==> config.mk <==
export PLATFORM = asap7
export DESIGN_NAME = instr_assembler
export DESIGN_NICKNAME = d
export VERILOG_FILES = /design/src/rtl/rv_isa_pkg.sv /design/src/rtl/imm_packer.sv /design/src/rtl/instr_assembler.sv
export SDC_FILE = /design/constraint.sdc
export NUM_CORES = 1
export LEC_CHECK = 0
export ABC_AREA = 1
export ABC_CLOCK_PERIOD_IN_PS = 725
export BUFFER_PORTS_ARGS = -buffer_cell BUFx2_ASAP7_75t_R
export CAP_MARGIN = 10
export CORE_MARGIN = 1.2
export CORE_UTILIZATION = 40
export CORNER = BC
export CTS_CLUSTER_SIZE = 30
export DETAILED_ROUTE_END_ITERATION = 8
export PLACE_DENSITY_LB_ADDON = 0.08
export SLEW_MARGIN = 20
export SYNTH_ARGS = -nofsm -noshare
export SYNTH_HDL_FRONTEND = slang
export SYNTH_SLANG_ARGS = --single-unit
==> constraint.sdc <==
# times in ps, capacitances in fF
create_clock -name clk -period 725 [get_ports clk]
set_input_delay 0 -clock clk [delete_from_list [all_inputs] [get_ports clk]]
set_output_delay 0 -clock clk [all_outputs]
set_load 2 [all_outputs]
==> src/rtl/rv_isa_pkg.sv <==
// Shared RV32I encoding constants and request payload for the instruction assembler.
package rv_isa_pkg;

  localparam int unsigned XLEN_W = 32;
  localparam int unsigned FMT_W  = 3;
  localparam int unsigned OPC_W  = 7;
  localparam int unsigned F3_W   = 3;
  localparam int unsigned F7_W   = 7;
  localparam int unsigned REG_W  = 5;
  localparam int unsigned LO_W   = 12;

  typedef enum logic [FMT_W-1:0] {
    FMT_R   = 3'd0,
    FMT_I   = 3'd1,
    FMT_S   = 3'd2,
    FMT_B   = 3'd3,
    FMT_U   = 3'd4,
    FMT_J   = 3'd5,
    FMT_LI  = 3'd6,
    FMT_ILL = 3'd7
  } fmt_e;

  localparam logic [OPC_W-1:0]  OP_LUI    = 7'b0110111;
  localparam logic [OPC_W-1:0]  OP_OPIMM  = 7'b0010011;
  localparam logic [XLEN_W-1:0] NOP_INSTR = 32'h0000_0013;

  typedef struct packed {
    fmt_e              fmt;
    logic [OPC_W-1:0]  opcode;
    logic [F3_W-1:0]   funct3;
    logic [F7_W-1:0]   funct7;
    logic [REG_W-1:0]  rd;
    logic [REG_W-1:0]  rs1;
    logic [REG_W-1:0]  rs2;
    logic [XLEN_W-1:0] imm;
  } instr_req_t;

  // Signed range test of a full-width immediate.
  function automatic logic imm_in_range(input logic [XLEN_W-1:0] v, input int lo, input int hi);
    return ($signed(v) >= lo) && ($signed(v) <= hi);
  endfunction

endpackage

==> src/rtl/imm_packer.sv <==
// Combinational RV32I field packer with immediate range checking.
module imm_packer
  import rv_isa_pkg::*;
(
  input  instr_req_t         req,
  output logic [XLEN_W-1:0]  instr,
  output logic               range_err
);

  logic [XLEN_W-1:0] imm;
  assign imm = req.imm;

  always_comb begin
    instr     = NOP_INSTR;
    range_err = 1'b0;
    case (req.fmt)
      FMT_R: instr = {req.funct7, req.rs2, req.rs1, req.funct3, req.rd, req.opcode};
      FMT_I: begin
        range_err = !imm_in_range(imm, -2048, 2047);
        instr     = {imm[11:0], req.rs1, req.funct3, req.rd, req.opcode};
      end
      FMT_S: begin
        range_err = !imm_in_range(imm, -2048, 2047);
        instr     = {imm[11:5], req.rs2, req.rs1, req.funct3, imm[4:0], req.opcode};
      end
      FMT_B: begin
        range_err = !imm_in_range(imm, -4096, 4094) || imm[0];
        instr     = {imm[12], imm[10:5], req.rs2, req.rs1, req.funct3, imm[4:1], imm[11], req.opcode};
      end
      FMT_U: begin
        range_err = (imm[11:0] != 12'h000);
        instr     = {imm[31:12], req.rd, req.opcode};
      end
      FMT_J: begin
        range_err = !imm_in_range(imm, -1048576, 1048574) || imm[0];
        instr     = {imm[20], imm[10:1], imm[11], imm[19:12], req.rd, req.opcode};
      end
      default: range_err = 1'b1;
    endcase
    // Any rejected request collapses to a NOP word.
    if (range_err) instr = NOP_INSTR;
  end

endmodule

==> src/rtl/instr_assembler.sv <==
// Streaming RV32I encoder: valid/ready in, one registered output word, li expanded to LUI+ADDI.
module instr_assembler
  import rv_isa_pkg::*;
#(
  parameter int unsigned XLEN     = 32,
  parameter bit          LI_SHORT = 1'b1
) (
  input  logic            clk,
  input  logic            rst_n,
  input  logic            in_valid,
  output logic            in_ready,
  input  logic [2:0]      in_fmt,
  input  logic [6:0]      in_opcode,
  input  logic [2:0]      in_funct3,
  input  logic [6:0]      in_funct7,
  input  logic [4:0]      in_rd,
  input  logic [4:0]      in_rs1,
  input  logic [4:0]      in_rs2,
  input  logic [XLEN-1:0] in_imm,
  output logic            out_valid,
  input  logic            out_ready,
  output logic [XLEN-1:0] out_instr,
  output logic            out_err,
  output logic            out_last
);

  typedef enum logic [1:0] {IDLE, EMIT, EMIT_HI} state_e;

  state_e             state_q, state_d;
  logic [REG_W-1:0]   rd_q, rd_d;
  logic [LO_W-1:0]    lo_q, lo_d;
  logic               valid_d, err_d, last_d;
  logic [XLEN_W-1:0]  instr_d;

  instr_req_t         pk_req;
  logic [XLEN_W-1:0]  pk_instr;
  logic               pk_err;

  logic               accept;
  logic               in_is_li, li_short, li_long;
  logic [XLEN_W-1:0]  imm_round;

  assign in_ready  = (state_q == IDLE) || ((state_q == EMIT) && out_ready);
  assign accept    = in_valid && in_ready;
  assign in_is_li  = (fmt_e'(in_fmt) == FMT_LI);
  assign li_short  = LI_SHORT && imm_in_range(in_imm, -2048, 2047);
  assign li_long   = in_is_li && !li_short;
  // Rounding so that hi<<12 plus the sign-extended lo reproduces the value mod 2^32.
  assign imm_round = in_imm + 32'h0000_0800;

  // Packer input select: pending ADDI, li translation, or plain pass-through.
  always_comb begin
    pk_req.fmt    = fmt_e'(in_fmt);
    pk_req.opcode = in_opcode;
    pk_req.funct3 = in_funct3;
    pk_req.funct7 = in_funct7;
    pk_req.rd     = in_rd;
    pk_req.rs1    = in_rs1;
    pk_req.rs2    = in_rs2;
    pk_req.imm    = in_imm;
    if (state_q == EMIT_HI) begin
      pk_req.fmt    = FMT_I;
      pk_req.opcode = OP_OPIMM;
      pk_req.funct3 = 3'd0;
      pk_req.funct7 = 7'd0;
      pk_req.rd     = rd_q;
      pk_req.rs1    = rd_q;
      pk_req.rs2    = 5'd0;
      pk_req.imm    = {{(XLEN_W-LO_W){lo_q[LO_W-1]}}, lo_q};
    end else if (in_is_li) begin
      pk_req.funct3 = 3'd0;
      pk_req.funct7 = 7'd0;
      pk_req.rs2    = 5'd0;
      if (li_short) begin
        pk_req.fmt    = FMT_I;
        pk_req.opcode = OP_OPIMM;
        pk_req.rs1    = 5'd0;
      end else begin
        pk_req.fmt    = FMT_U;
        pk_req.opcode = OP_LUI;
        pk_req.rs1    = 5'd0;
        pk_req.imm    = {imm_round[31:12], 12'h000};
      end
    end
  end

  imm_packer u_imm_packer (
    .req       (pk_req),
    .instr     (pk_instr),
    .range_err (pk_err)
  );

  // Next-state and output-register values.
  always_comb begin
    state_d = state_q;
    valid_d = out_valid;
    instr_d = out_instr;
    err_d   = out_err;
    last_d  = out_last;
    rd_d    = rd_q;
    lo_d    = lo_q;
    case (state_q)
      EMIT_HI: begin
        if (out_ready) begin
          state_d = EMIT;
          instr_d = pk_instr;
          err_d   = pk_err;
          last_d  = 1'b1;
        end
      end
      EMIT: begin
        if (out_ready && !in_valid) begin
          state_d = IDLE;
          valid_d = 1'b0;
        end
      end
      default: ;
    endcase
    if (accept) begin
      valid_d = 1'b1;
      instr_d = pk_instr;
      err_d   = pk_err;
      if (li_long) begin
        state_d = EMIT_HI;
        last_d  = 1'b0;
        rd_d    = in_rd;
        lo_d    = in_imm[11:0];
      end else begin
        state_d = EMIT;
        last_d  = 1'b1;
      end
    end
  end

  always_ff @(posedge clk or negedge rst_n) begin
    if (!rst_n) begin
      state_q   <= IDLE;
      out_valid <= 1'b0;
      out_instr <= NOP_INSTR;
      out_err   <= 1'b0;
      out_last  <= 1'b1;
      rd_q      <= '0;
      lo_q      <= '0;
    end else begin
      state_q   <= state_d;
      out_valid <= valid_d;
      out_instr <= instr_d;
      out_err   <= err_d;
      out_last  <= last_d;
      rd_q      <= rd_d;
      lo_q      <= lo_d;
    end
  end

endmodule
==> results of run 1 <==
## power breakdown
group / switching [W] / internal (W)
Clock: 0.0000390 / 0.0000250
Sequential: 0.0000185 / 0.000151
Combinational: 0.000208 / 0.000139
## stage by stage
| stage | std cells | cell area, sq um |
|---|---|---|
| detailed placement | 981 | 96.1 |
| CTS | 1114 | 106 |
| global route | 1115 | 106 |
| finish | 1115 | 106 |
| floorplan | 806 | 88.6 |
| global placement | 981 | 96.1 |
## how the worst max path moves through the flow
stage                                 from                   endpoint  slack, ps  cells past startpoint
finish              state_q[0]$_DFFE_PN0P_   out_instr[3]$_DFFE_PN0P_        153                     19
global route        state_q[0]$_DFFE_PN0P_   out_instr[3]$_DFFE_PN0P_        124                     19
CTS                 state_q[0]$_DFFE_PN0P_   out_instr[6]$_DFFE_PN0P_        161                     19
detailed placement  state_q[0]$_DFFE_PN0P_  out_instr[18]$_DFFE_PN0P_        175                     18
global placement    state_q[0]$_DFFE_PN0P_  out_instr[17]$_DFFE_PN0P_        189                     18
floorplan           state_q[0]$_DFFE_PN0P_        out_err$_DFFE_PN0P_        386                     17
## synth_stat cells (all sizes together) (2+ instances only)
cell type	count	area (sq um)
AOI22	8	1.17
XNOR2	2	0.321
AO32	7	0.816
AND3	30	2.62
AND4	6	0.612
NAND3	23	3.69
OAI21	68	7.93
BUF	40	3.59
NAND2	120	11.0
OR5	2	0.233
OA21	17	1.74
AOI221	7	1.43
AND2	27	2.42
XOR2	8	1.28
INV	125	5.50
DFFASRHQN	54	20.5
NOR2	101	9.13
NOR3	16	2.57
AOI21	52	6.07
AO21	35	3.08
## placed cells by master, fill, tap and decap left out
| cell type | count |
|---|---|
| OA21x2 | 17 |
| OR2x2 | 1 |
| NAND2x2 | 9 |
| XNOR2x2 | 2 |
| AO221x1 | 1 |
| AOI21x1 | 52 |
| NOR3x1 | 16 |
| AND2x2 | 26 |
| BUFx3 | 3 |
| AND4x1 | 6 |
| INVx4 | 1 |
| AO32x1 | 7 |
| BUFx4 | 5 |
| XOR2x2 | 8 |
| TIEHIx1 | 54 |
| AOI22x1 | 8 |
| DFFASRHQNx1 | 54 |
| AND2x4 | 1 |
| OAI21x1 | 68 |
| OR5x1 | 2 |
| AOI211x1 | 1 |
| NAND3x1 | 23 |
| AO21x2 | 1 |
| BUFx2 | 232 |
| INVx2 | 2 |
| NOR2x1 | 96 |
| AO21x1 | 34 |
| NOR2x2 | 5 |
| INVx5 | 1 |
| BUFx8 | 1 |
| AOI221x1 | 7 |
| AO22x1 | 1 |
| INVx1 | 123 |
| NAND2x1 | 111 |
| AND3x1 | 30 |
## tightest hold or removal path, delay by kind of cell
kind                   cells  cell delay (ps)
AOI/OAI and AO/OA          2               19
buffers and inverters      3               35
and+or+nand+nor            1                7
## routing by layer
layer / share of wire (%) / GRT usage [%] / up-vias
M7: 0 / 0 / -
M6: 0 / 0 / 0
M5: 2.5 / 1.68 / 0
M4: 9.0 / 2.27 / 56
M3: 47 / 18.4 / 392
M2: 42 / 23.6 / 3860
M1: - / - / 2872
## timing repair
item                                   CTS  global route
setup endpoints to repair                0             0
hold buffers                           125             1
endpoints found under the hold margin   92             2
setup buffers                            0             0
## cells by family (layout without fill, tap and decap cells)
kind of cell | Yosys count | after routing | synth area share [%]
AND/OR/NAND/NOR | 326 | 326 | 37.5
XOR/XNOR | 10 | 10 | 1.86
AO/OA/AOI/OAI | 197 | 197 | 26.3
buffers and inverters | 165 | 368 | 10.5
flip-flops | 54 | 54 | 23.7
other | 1 | 54 | 0.0507
## flip-flops by register name, summed over array words and instances, names as in the netlist
signal     flops
out_err        1
state_q        2
rd_q           5
out_instr     32
out_last       1
lo_q          12
out_valid      1
## cell type report
type | instances | area (sq um) | area share, %
clock inverters | 2 | 0.190 | 0.179
flip-flops and latches | 54 | 20.5 | 19.3
repair buffers | 235 | 17.2 | 16.2
well taps | 106 | 3.09 | 2.91
clock buffers | 6 | 0.685 | 0.646
inverters | 125 | 5.50 | 5.18
multi-input cells | 533 | 56.7 | 53.4
tie cells | 54 | 2.36 | 2.23
==> metrics.md, run 1 <==
| Metric | Value |
|---|---|
| DR WL M3 | 1040 um |
| Mean routed wirelength per cell | 1.98 um |
| Share of cells above drive strength 1 | 31.2% |
| Largest net degree at the start of global routing | 55 |
| GPL Wtd Cong | 0.586 |
| Sequential area share after synthesis | 23.7% |
| Vias in the first global route | 6,924 |
| Iteration-0 DRC Markers | 114 |
| Ys flop type | DFFASRHQNx1 |
| Detailed Route WL | 2210 um |
| TritonCTS buffer count | 5 |
| FF-to-FF Start | state_q[0]$_DFFE_PN0P_ |
| Reg2Reg Setup Slack | 153 ps |
| Area Growth Syn to Fin | 23.0% |
| First-pass GRT wire length | 3540 um |
| I/O Buffers | 106 |
| GRT overflow | 0 |
| Final Core Density | 50.7% |
| Pre-antenna DRT Iters | 4 |
| GRT Util Overall | 9.46% |
| Slew margin rel. | 25.8% |
| Most common cell on crit path | INVx1 |
| Post-DP HPWL | 1810 um |
| Crit share post-route | 78.9% |
| Via-to-Cell Ratio | 6.44 |
| Syn avg cell area | 0.115 sq um |
| Flops & latches, synth | 54 |
| Worst slew pin tran | 238 ps |
| Post-route ant nets | 0 |
| H-tree Lvls | 2 |
| Kind of cell adding the most delay to the critical path | buffers and inverters |
| Hold path cells | 6 |
| Critical path required time | 770 ps |
| Fmax | 1.75 GHz |
| Initial core utilization | 41.2% |
| Hold Violations, Final | 0 |
| Post-route setup slack | 153 ps |
| Clock tree buffer depth | 2 |
| Area of the mapped netlist | 86.3 sq um |
| Place WS | 175 ps |
| Core area | 209 sq um |
| Crit path DAT | 617 ps |
| Setup violators final | 0 |
| Max VDD drop | 1.48 mV |
| Buf/Inv on CP | 8 |
| Die area | 292 sq um |
| Hold path start | in_funct7[0] |
| Pwr dens | 5470 nW/um^2 |
| Nets | 1,079 |
| Die width | 17.1 um |
| Layout fillers | 1,224 |
| Setup tns final | 0 ps |
| Leak | 54.9 nW |
| Nature of the critical path startpoint | flop |
| Clock Tree Root | BUFx4 |
| Reg2reg end | out_instr[3]$_DFFE_PN0P_ |
| Max-Cap Viols | 0 |
| Antenna Cells | 0 |
| CTS clk-pin slew, worst paths | 24 ps |
| Min Tclk post-route | 572 ps |
| Worst setup EP type | flop |
| CP Cell Sequence | INVx1, NOR2x1, BUFx3, INVx1, BUFx3, OAI21x1, NAND2x1, INVx1, NAND2x1, NOR2x1, NAND2x1, NOR2x1, AO21x1, INVx1, AOI21x1, OAI21x1, BUFx3, OAI21x1, BUFx2 |
| Post-synth ARST share | 100% |
| CP max FO | 26 |
| Unrepaired setup endpoints after global routing | no |
| Routed length on M2 | 922 um |
| Hold Worst Slack | 1.24 ps |
| CTS tree | done |
| Setup Skew | 4.06 ps |
| Post-synthesis cell type count | 33 |
| R2r worst-path depth | 19 |
| WL M4 | 199 um |
| CP peak stage delay | 88 ps |
| Via count | 7,180 |
| Row count | 53 |
| Min-delay worst type | in -> reg |
| Clock latency on the worst-skew pair | 47 ps |
| # resized after CTS | 0 |
| Synth warn | 1 |
| Clk sinks | 54 |
| DRC | 0 |
| Status | completed |
| IO Pins | 107 |
| WS Path Type | reg -> reg |
| Fin. max-slew vios | 0 |
| Crit-path slowest cell | INVx1 |
| Synth Instances | 753 |
| Die H | 17.1 um |
| Hold Path End | out_instr[25]$_DFFE_PN0P_ |
| Tot Pwr | 0.000580 W |
No activity file was read; power rests on OpenSTA's default activity.
==> inputs of run 2 (changes only) <==
--- a/config.mk
+++ b/config.mk
@@ -5,8 +5,8 @@
 export SDC_FILE = /design/constraint.sdc
 export NUM_CORES = 1
 export LEC_CHECK = 0
-export ABC_AREA = 1
-export ABC_CLOCK_PERIOD_IN_PS = 725
+export ABC_AREA = 0
+export ABC_CLOCK_PERIOD_IN_PS = 585
 export BUFFER_PORTS_ARGS = -buffer_cell BUFx2_ASAP7_75t_R
 export CAP_MARGIN = 10
 export CORE_MARGIN = 1.2
==> constraint.sdc (replaced) <==
# times in ps, capacitances in fF
create_clock -name clk -period 585 [get_ports clk]
set_input_delay 0 -clock clk [delete_from_list [all_inputs] [get_ports clk]]
set_output_delay 0 -clock clk [all_outputs]
set_load 2 [all_outputs]
==> metrics.md, run 2 <==
| Metric | Value |
|---|---|
| Die area | 241 sq um (-17%) |
| Clk sinks | 54 (unchanged) |
| Area leader, netlist | DFFASRHQNx1 |
| Nature of the critical path startpoint | flop |
| Setup violators final | 0 (unchanged) |
| Via-to-Cell Ratio | 7.65 (+19%) |
| Ys flop type | DFFASRHQNx1 |
| Post-synth ARST share | 100% (unchanged) |
| Biggest regs | out_instr: 32 flops, lo_q: 12 flops, rd_q: 5 flops |
| GRT overflow | 0 (unchanged) |
| Worst slew pin tran | 227 ps (-10.8 ps) |
| Hold path cells | 4 (-2) |
| R2r worst-path depth | 11 (-8) |
| Post-DP HPWL | 1570 um (-13%) |
| Max-Cap Viols | 0 (unchanged) |
| Post-synth top cells | INVx1 (61), DFFASRHQNx1 (54), AO21x1 (50), NOR2x1 (38), AO32x1 (29) |
| H-tree Lvls | 2 (unchanged) |
| First-pass GRT wire length | 3090 um (-13%) |
| Pre-antenna DRT Iters | 4 (unchanged) |
| Area of the mapped netlist | 69.0 sq um (-20%) |
| Setup Skew | 4.23 ps (+0.178 ps) |
| Most frequent cells in the layout | BUFx2 (204), INVx1 (61), DFFASRHQNx1 (54), TIEHIx1 (54), AO21x1 (50) |
| Share of cells above drive strength 1 | 40.3% (+9.1 points) |
| Crit path DAT | 497 ps (-120 ps) |
| Largest net degree at the start of global routing | 55 (unchanged) |
| Hold Violations, Final | 0 (unchanged) |
| Row count | 48 (-9.4%) |
| Crit share post-route | 77.9% (-1.1 points) |
| Post-synthesis cell type count | 46 (+39%) |
| Reg2Reg Setup Slack | 130 ps (-23 ps) |
| DP Area | 79.1 sq um (-18%) |
| I/O Buffers | 106 (unchanged) |
| CP max FO | 33 (+27%) |
| Leak | 43.5 nW (-21%) |
| Post-route setup slack | 130 ps (-23.2 ps) |
| Hold path start | in_rd[3] |
| WS Path Type | reg -> reg |
| Tot Pwr | 0.000853 W (+47%) |
| Post-placement cell count | 756 (-23%) |
| Mean routed wirelength per cell | 2.35 um (+18%) |
| Sequential area share after synthesis | 29.7% (+5.9 points) |
| Pwr dens | 9790 nW/um^2 (+79%) |
| FF-to-FF Start | state_q[1]$_DFFE_PN0P_ |
| Initial core utilization | 40.8% (-0.43 points) |
| Clock tree buffer depth | 2 (unchanged) |
| DRC | 0 (unchanged) |
| TritonCTS buffer count | 5 (unchanged) |
| Max reg flops | 32 (unchanged) |
| Die H | 15.5 um (-9.1%) |
| Hold Path End | out_instr[10]$_DFFE_PN0P_ |
| Via count | 6,591 (-8.2%) |
| Core area | 169 sq um (-19%) |
| Reg with most FFs | out_instr |
| Max VDD drop | 2.31 mV (+56%) |
| CTS clk-pin slew, worst paths | 24 ps (about the same) |
| Status | completed |
| Min Tclk post-route | 455 ps (-117 ps) |
| Nets | 836 (-23%) |
| GPL Wtd Cong | 0.608 (+3.8%) |
| Flops & latches, synth | 54 (unchanged) |
| CTS tree | done |
| Share of the synthesized area in the top cell type | 29.7% (+5.9 points) |
| Clock Tree Root | BUFx4 |
| Final Cell Area | 87.2 sq um (-18%) |
| Synth Instances | 532 (-29%) |
| Post-route ant nets | 0 (unchanged) |
| GRT Util Overall | 9.88% (+0.43 points) |
| Place WS | 142 ps (-32.4 ps) |
| Commonest non-fill, non-tap cell in the layout | BUFx2 |
| Synth warn | 1 (unchanged) |
| Fmax | 2.20 GHz (+26%) |
| Detailed Route WL | 2030 um (-8.5%) |
| Antenna Cells | 0 (unchanged) |
| Fin cells | 862 (-23%) |
| Most common cell in the netlist | INVx1 |
| Setup tns final | 0 ps (unchanged) |
| Iteration-0 DRC Markers | 224 (+96%) |
| Top cells by area, synth | DFFASRHQNx1 (30%), AO21x1 (6.3%), AO32x1 (4.9%) |
| # Post-CTS Setup Buffers | 0 (unchanged) |
| Reg2reg end | out_instr[20]$_DFFE_PN0P_ |
| Syn avg cell area | 0.130 sq um (+13%) |
| IO Pins | 107 (unchanged) |
| Worst setup EP type | flop |
| Die width | 15.5 um (-9.1%) |
| Unrepaired setup endpoints after global routing | no |
| Fin. max-slew vios | 0 (unchanged) |
| Vias in the first global route | 5,935 (-14%) |
| Min-delay worst type | in -> reg |
| Critical path required time | 627 ps (-144 ps) |
| Slew margin rel. | 29.1% (+3.4 points) |
| Clock latency on the worst-skew pair | 47 ps (about the same) |
| Area Growth Syn to Fin | 26.3% |
run 2: cell count changes after synthesis, moves of 17 or more:
cell,before,now
NOR2x1,96,38
INVx1,123,61
AOI21x1,52,16
OAI21x1,68,8
AO32x1,7,29
NAND3x1,23,6
NAND2x1,111,27
run 2: worst max-delay path: stages (launching register included):
cell	delay (ps)
DFFASRHQNx1	67
INVx1	40
NAND2x1	69
BUFx3	38
AND2x2	22
OAI22x1	9
OR5x1	40
OA211x2	24
AO21x1	18
AO31x2	14
AO32x2	52
AO32x2	38
run 2: timing repair:
item	in CTS	in global routing
resized for setup	0	0
endpoints found under the hold margin	86	4
hold buffers	96	2
run 2: worst max-delay path by stage:
stage | from | end | slack [ps] | cells after the start
after floorplan | state_q[1]$_DFFE_PN0P_ | out_instr[16]$_DFFE_PN0P_ | 247 | 13
after global placement | state_q[1]$_DFFE_PN0P_ | out_instr[18]$_DFFE_PN0P_ | 148 | 11
after detailed placement | state_q[1]$_DFFE_PN0P_ | out_instr[20]$_DFFE_PN0P_ | 142 | 11
after CTS | state_q[1]$_DFFE_PN0P_ | out_instr[20]$_DFFE_PN0P_ | 137 | 11
after global routing | state_q[1]$_DFFE_PN0P_ | out_instr[20]$_DFFE_PN0P_ | 119 | 10
final | state_q[1]$_DFFE_PN0P_ | out_instr[20]$_DFFE_PN0P_ | 130 | 11
run 2: area by class of cell:
cell class                 count  area, sq um
clock buffer                   6        0.744
sequential                    54         20.5
timing repair buffer         206         15.0
inverter                      61         2.67
clock inverter                 2        0.175
fill                         966         82.2
tap                           96         2.80
multi-input combinational    383         42.9
tie                           54         2.36
run 2: where the power goes:
part | switching, W | leakage (nW) | internal, W
sequential | 0.0000478 | 6.03 | 0.000232
clock | 0.0000481 | 0.739 | 0.0000346
combinational | 0.000256 | 36.8 | 0.000235
run 2: kinds of logic after synthesis:
logic type / after synthesis / share of synthesized area, %
XOR/XNOR: 8 / 1.88
AND/OR/NAND/NOR: 192 / 27.5
buffers and inverters: 94 / 8.09
other: 1 / 0.0634
flip-flops: 54 / 29.7
AO/OA/AOI/OAI: 183 / 32.9
run 2: stage by stage:
step	hold slack, ps	util (%)
final	0.803	51.5
after detailed placement	16.4	46.7
after global routing	0.0825	51.5
after global placement	16.8	46.7
after floorplan	-25.8	-
after CTS	0.0472	51.4
run 2: layer usage:
metal / wire, um / vias to the layer above / track usage, %
M7: 0 / - / 0
M1: - / 2399 / -
M4: 199 / 62 / 2.19
M5: 66 / 2 / 2.63
M2: 769 / 3685 / 22.8
M3: 989 / 443 / 20.3
M6: 0 / 0 / 0
==> inputs of run 3 (changes only) <==
--- a/config.mk
+++ b/config.mk
@@ -6,7 +6,7 @@
 export NUM_CORES = 1
 export LEC_CHECK = 0
 export ABC_AREA = 0
-export ABC_CLOCK_PERIOD_IN_PS = 585
+export ABC_CLOCK_PERIOD_IN_PS = 410
 export BUFFER_PORTS_ARGS = -buffer_cell BUFx2_ASAP7_75t_R
 export CAP_MARGIN = 10
 export CORE_MARGIN = 1.2
==> constraint.sdc (replaced) <==
# times in ps, capacitances in fF
create_clock -name clk -period 410 [get_ports clk]
set_input_delay 0 -clock clk [delete_from_list [all_inputs] [get_ports clk]]
set_output_delay 0 -clock clk [all_outputs]
set_load 2 [all_outputs]
==> metrics.md, run 3 (same netlist as run 2, synthesis figures left out) <==
| Metric | Value |
|---|---|
| Setup Skew | 4.10 ps (-0.132 ps) |
| Fin. max-slew vios | 0 (unchanged) |
| CTS clk-pin slew, worst paths | 25 ps (about the same) |
| R2r worst-path depth | 10 (-1) |
| Via count | 6,555 (-0.55%) |
| Biggest regs | out_instr: 32 flops, lo_q: 12 flops, rd_q: 5 flops |
| Detailed Route WL | 2040 um (+0.49%) |
| Clock latency on the worst-skew pair | 47 ps (about the same) |
| GPL Wtd Cong | 0.622 (+2.2%) |
| Antenna Cells | 0 (unchanged) |
| Core area | 169 sq um (unchanged) |
| Setup crit end | out_instr[17]$_DFFE_PN0P_ |
| Crit share post-route | 91.8% (+14 points) |
| GRT Util Overall | 9.92% (+0.035 points) |
| Worst slew pin tran | 197 ps (-29.8 ps) |
| Critical path required time | 453 ps (-173 ps) |
| FF-to-FF Start | state_q[0]$_DFFE_PN0P_ |
| Max reg flops | 32 (unchanged) |
| Pre-antenna DRT Iters | 4 (unchanged) |
| Post-DP HPWL | 1560 um (-1.0%) |
| Setup violators final | 0 (unchanged) |
| Die width | 15.5 um (unchanged) |
| First-pass GRT wire length | 3100 um (+0.62%) |
| Reg2Reg Setup Slack | 34 ps (-96 ps) |
| Clock tree buffer depth | 2 (unchanged) |
| DRC | 0 (unchanged) |
| Reg2reg end | out_instr[17]$_DFFE_PN0P_ |
| Status | completed |
| Row count | 48 (unchanged) |
| Post-route ant nets | 0 (unchanged) |
| Net Sw Frac | 41.8% (+0.62 points) |
| Layout fillers | 950 (-1.7%) |
| Reg with most FFs | out_instr |
| Unrepaired setup endpoints after global routing | no |
| Max VDD drop | 2.98 mV (+29%) |
| H-tree Lvls | 2 (unchanged) |
| Crit path DAT | 420 ps (-77 ps) |
| IO Pins | 107 (unchanged) |
| GRT overflow | 0 (unchanged) |
| Hold Violations, Final | 0 (unchanged) |
| I/O Buffers | 106 (unchanged) |
| Fmax | 2.66 GHz (+21%) |
| CP max FO | 33 (unchanged) |
| Pwr dens | 13,700 nW/um^2 (+40%) |
| Slew margin rel. | 38.4% (+9.3 points) |
| Clk sinks | 54 (unchanged) |
| Internal power | 0.000707 W (+41%) |
| Vias in the first global route | 5,819 (-2.0%) |
| Power share of the sequential group | 32.4% (-0.4 points) |
| P_sw | 0.000509 W (+45%) |
| Initial core utilization | 40.8% (unchanged) |
| Area Growth Syn to Fin | 28.2% |
| CTS tree | done |
| Iteration-0 DRC Markers | 233 (+4.0%) |
| Min Tclk post-route | 376 ps (-79.0 ps) |
| Die area | 241 sq um (unchanged) |
| Fraction of power consumed by combinational cells | 58.7% (+1.2 points) |
| Nets | 851 (+1.8%) |
| Setup tns final | 0 ps (unchanged) |
| Clock Tree Root | BUFx4 |
| Min-delay worst type | in -> reg |
| Register area | 20.5 sq um (unchanged) |
| Share of cells above drive strength 1 | 41.5% (+1.1 points) |
| Largest net degree at the start of global routing | 54 (-1.8%) |
| Leak | 44.4 nW (+1.9%) |
| Worst setup EP type | flop |
| Commonest non-fill, non-tap cell in the layout | BUFx2 |
| Clock power frac | 8.9% (-0.8 points) |
| Max-Cap Viols | 0 (unchanged) |
| Nature of the critical path startpoint | flop |
| Die H | 15.5 um (unchanged) |
| Via-to-Cell Ratio | 7.47 (-2.2%) |
| TritonCTS buffer count | 5 (unchanged) |
| WS Path Type | reg -> reg |
| Final Core Density | 52.3% (+0.77 points) |
| Crit path from | state_q[0]$_DFFE_PN0P_ |
| Most frequent cells in the layout | BUFx2 (215), INVx1 (61), DFFASRHQNx1 (54), TIEHIx1 (54), AO21x1 (50) |
| Mean routed wirelength per cell | 2.32 um (-1.2%) |
| Footprint of the multi-input gates | 42.9 sq um (unchanged) |
[run 3: cell types whose count changed in the layout (fill, tap and decap cells not counted), sizes merged]
cell     change
BUF         +14
CKINVDC      +1
[run 3: stage by stage]
stage	cells	setup WS, ps	cell area [sq um]	total power, W	hold WS, ps
global route	877	29.5	88.5	0.00126	0.0294
global placement	760	49.0	79.5	0.00105	16.3
finish	877	33.6	88.5	0.00122	1.50
floorplan	585	71.9	71.4	0.000908	-25.8
CTS	876	41.4	88.4	0.00122	0.0229
detailed placement	760	44.4	79.5	0.00106	16.5
[run 3: routing by layer]
metal	track usage, %	wire length, um	share of wire (%)
M2	23.0	764	38
M3	20.4	1020	50
M4	2.16	190	9.3
M5	2.50	65	3.2
M6	0	0	0
M7	0	0	0
[run 3: worst max-delay path: stages, from the launching register on]
cell	delay, ps
DFFASRHQNx1	75
INVx1	30
OR3x1	48
NAND2x1	23
OA31x2	28
NAND3x1	8
OA211x2	23
AO21x1	17
AO31x2	14
AO32x2	54
AO32x2	38
[run 3: worst min-delay path by stage]
stage | startpoint | endpoint | slack [ps] | cells past startpoint
6_report | out_ready | out_valid$_DFFE_PN0P_ | 1 | 6
5_1_grt | in_rs1[2] | out_instr[17]$_DFFE_PN0P_ | 0.03 | 4
4_1_cts | in_opcode[6] | out_instr[6]$_DFFE_PN0P_ | 0.02 | 5
3_5_place_dp | in_imm[9] | lo_q[9]$_DFFE_PN0P_ | 16 | 2
3_3_place_gp | in_imm[6] | lo_q[6]$_DFFE_PN0P_ | 16 | 2
2_1_floorplan | rst_n | out_instr[0]$_DFFE_PN1P_ | -26 | 0
[run 3: timing repair]
action,4_1_cts,5_1_grt
setup endpoints to repair,0,0
setup buffers,0,0
hold endpoints to repair,100,1
gates resized for setup,0,0
hold buffers,108,1
[run 3: power by group through the flow]
stage                     Sequential (W)  Clock, W  Combinational [W]
after floorplan                 0.000389         0           0.000519
after global placement          0.000400         0           0.000655
after detailed placement        0.000401         0           0.000658
after CTS                       0.000395  0.000111           0.000710
after global routing            0.000399  0.000117           0.000744
final                           0.000394  0.000109           0.000714
[run 3: layout make-up]
type / instances / area share [%]
clock buffers: 5 / 0.577
clock inverters: 3 / 0.577
inverters: 61 / 3.01
multi-input cells: 383 / 48.5
flip-flops and latches: 54 / 23.1
well taps: 96 / 3.16
tie cells: 54 / 2.67
repair buffers: 221 / 18.4
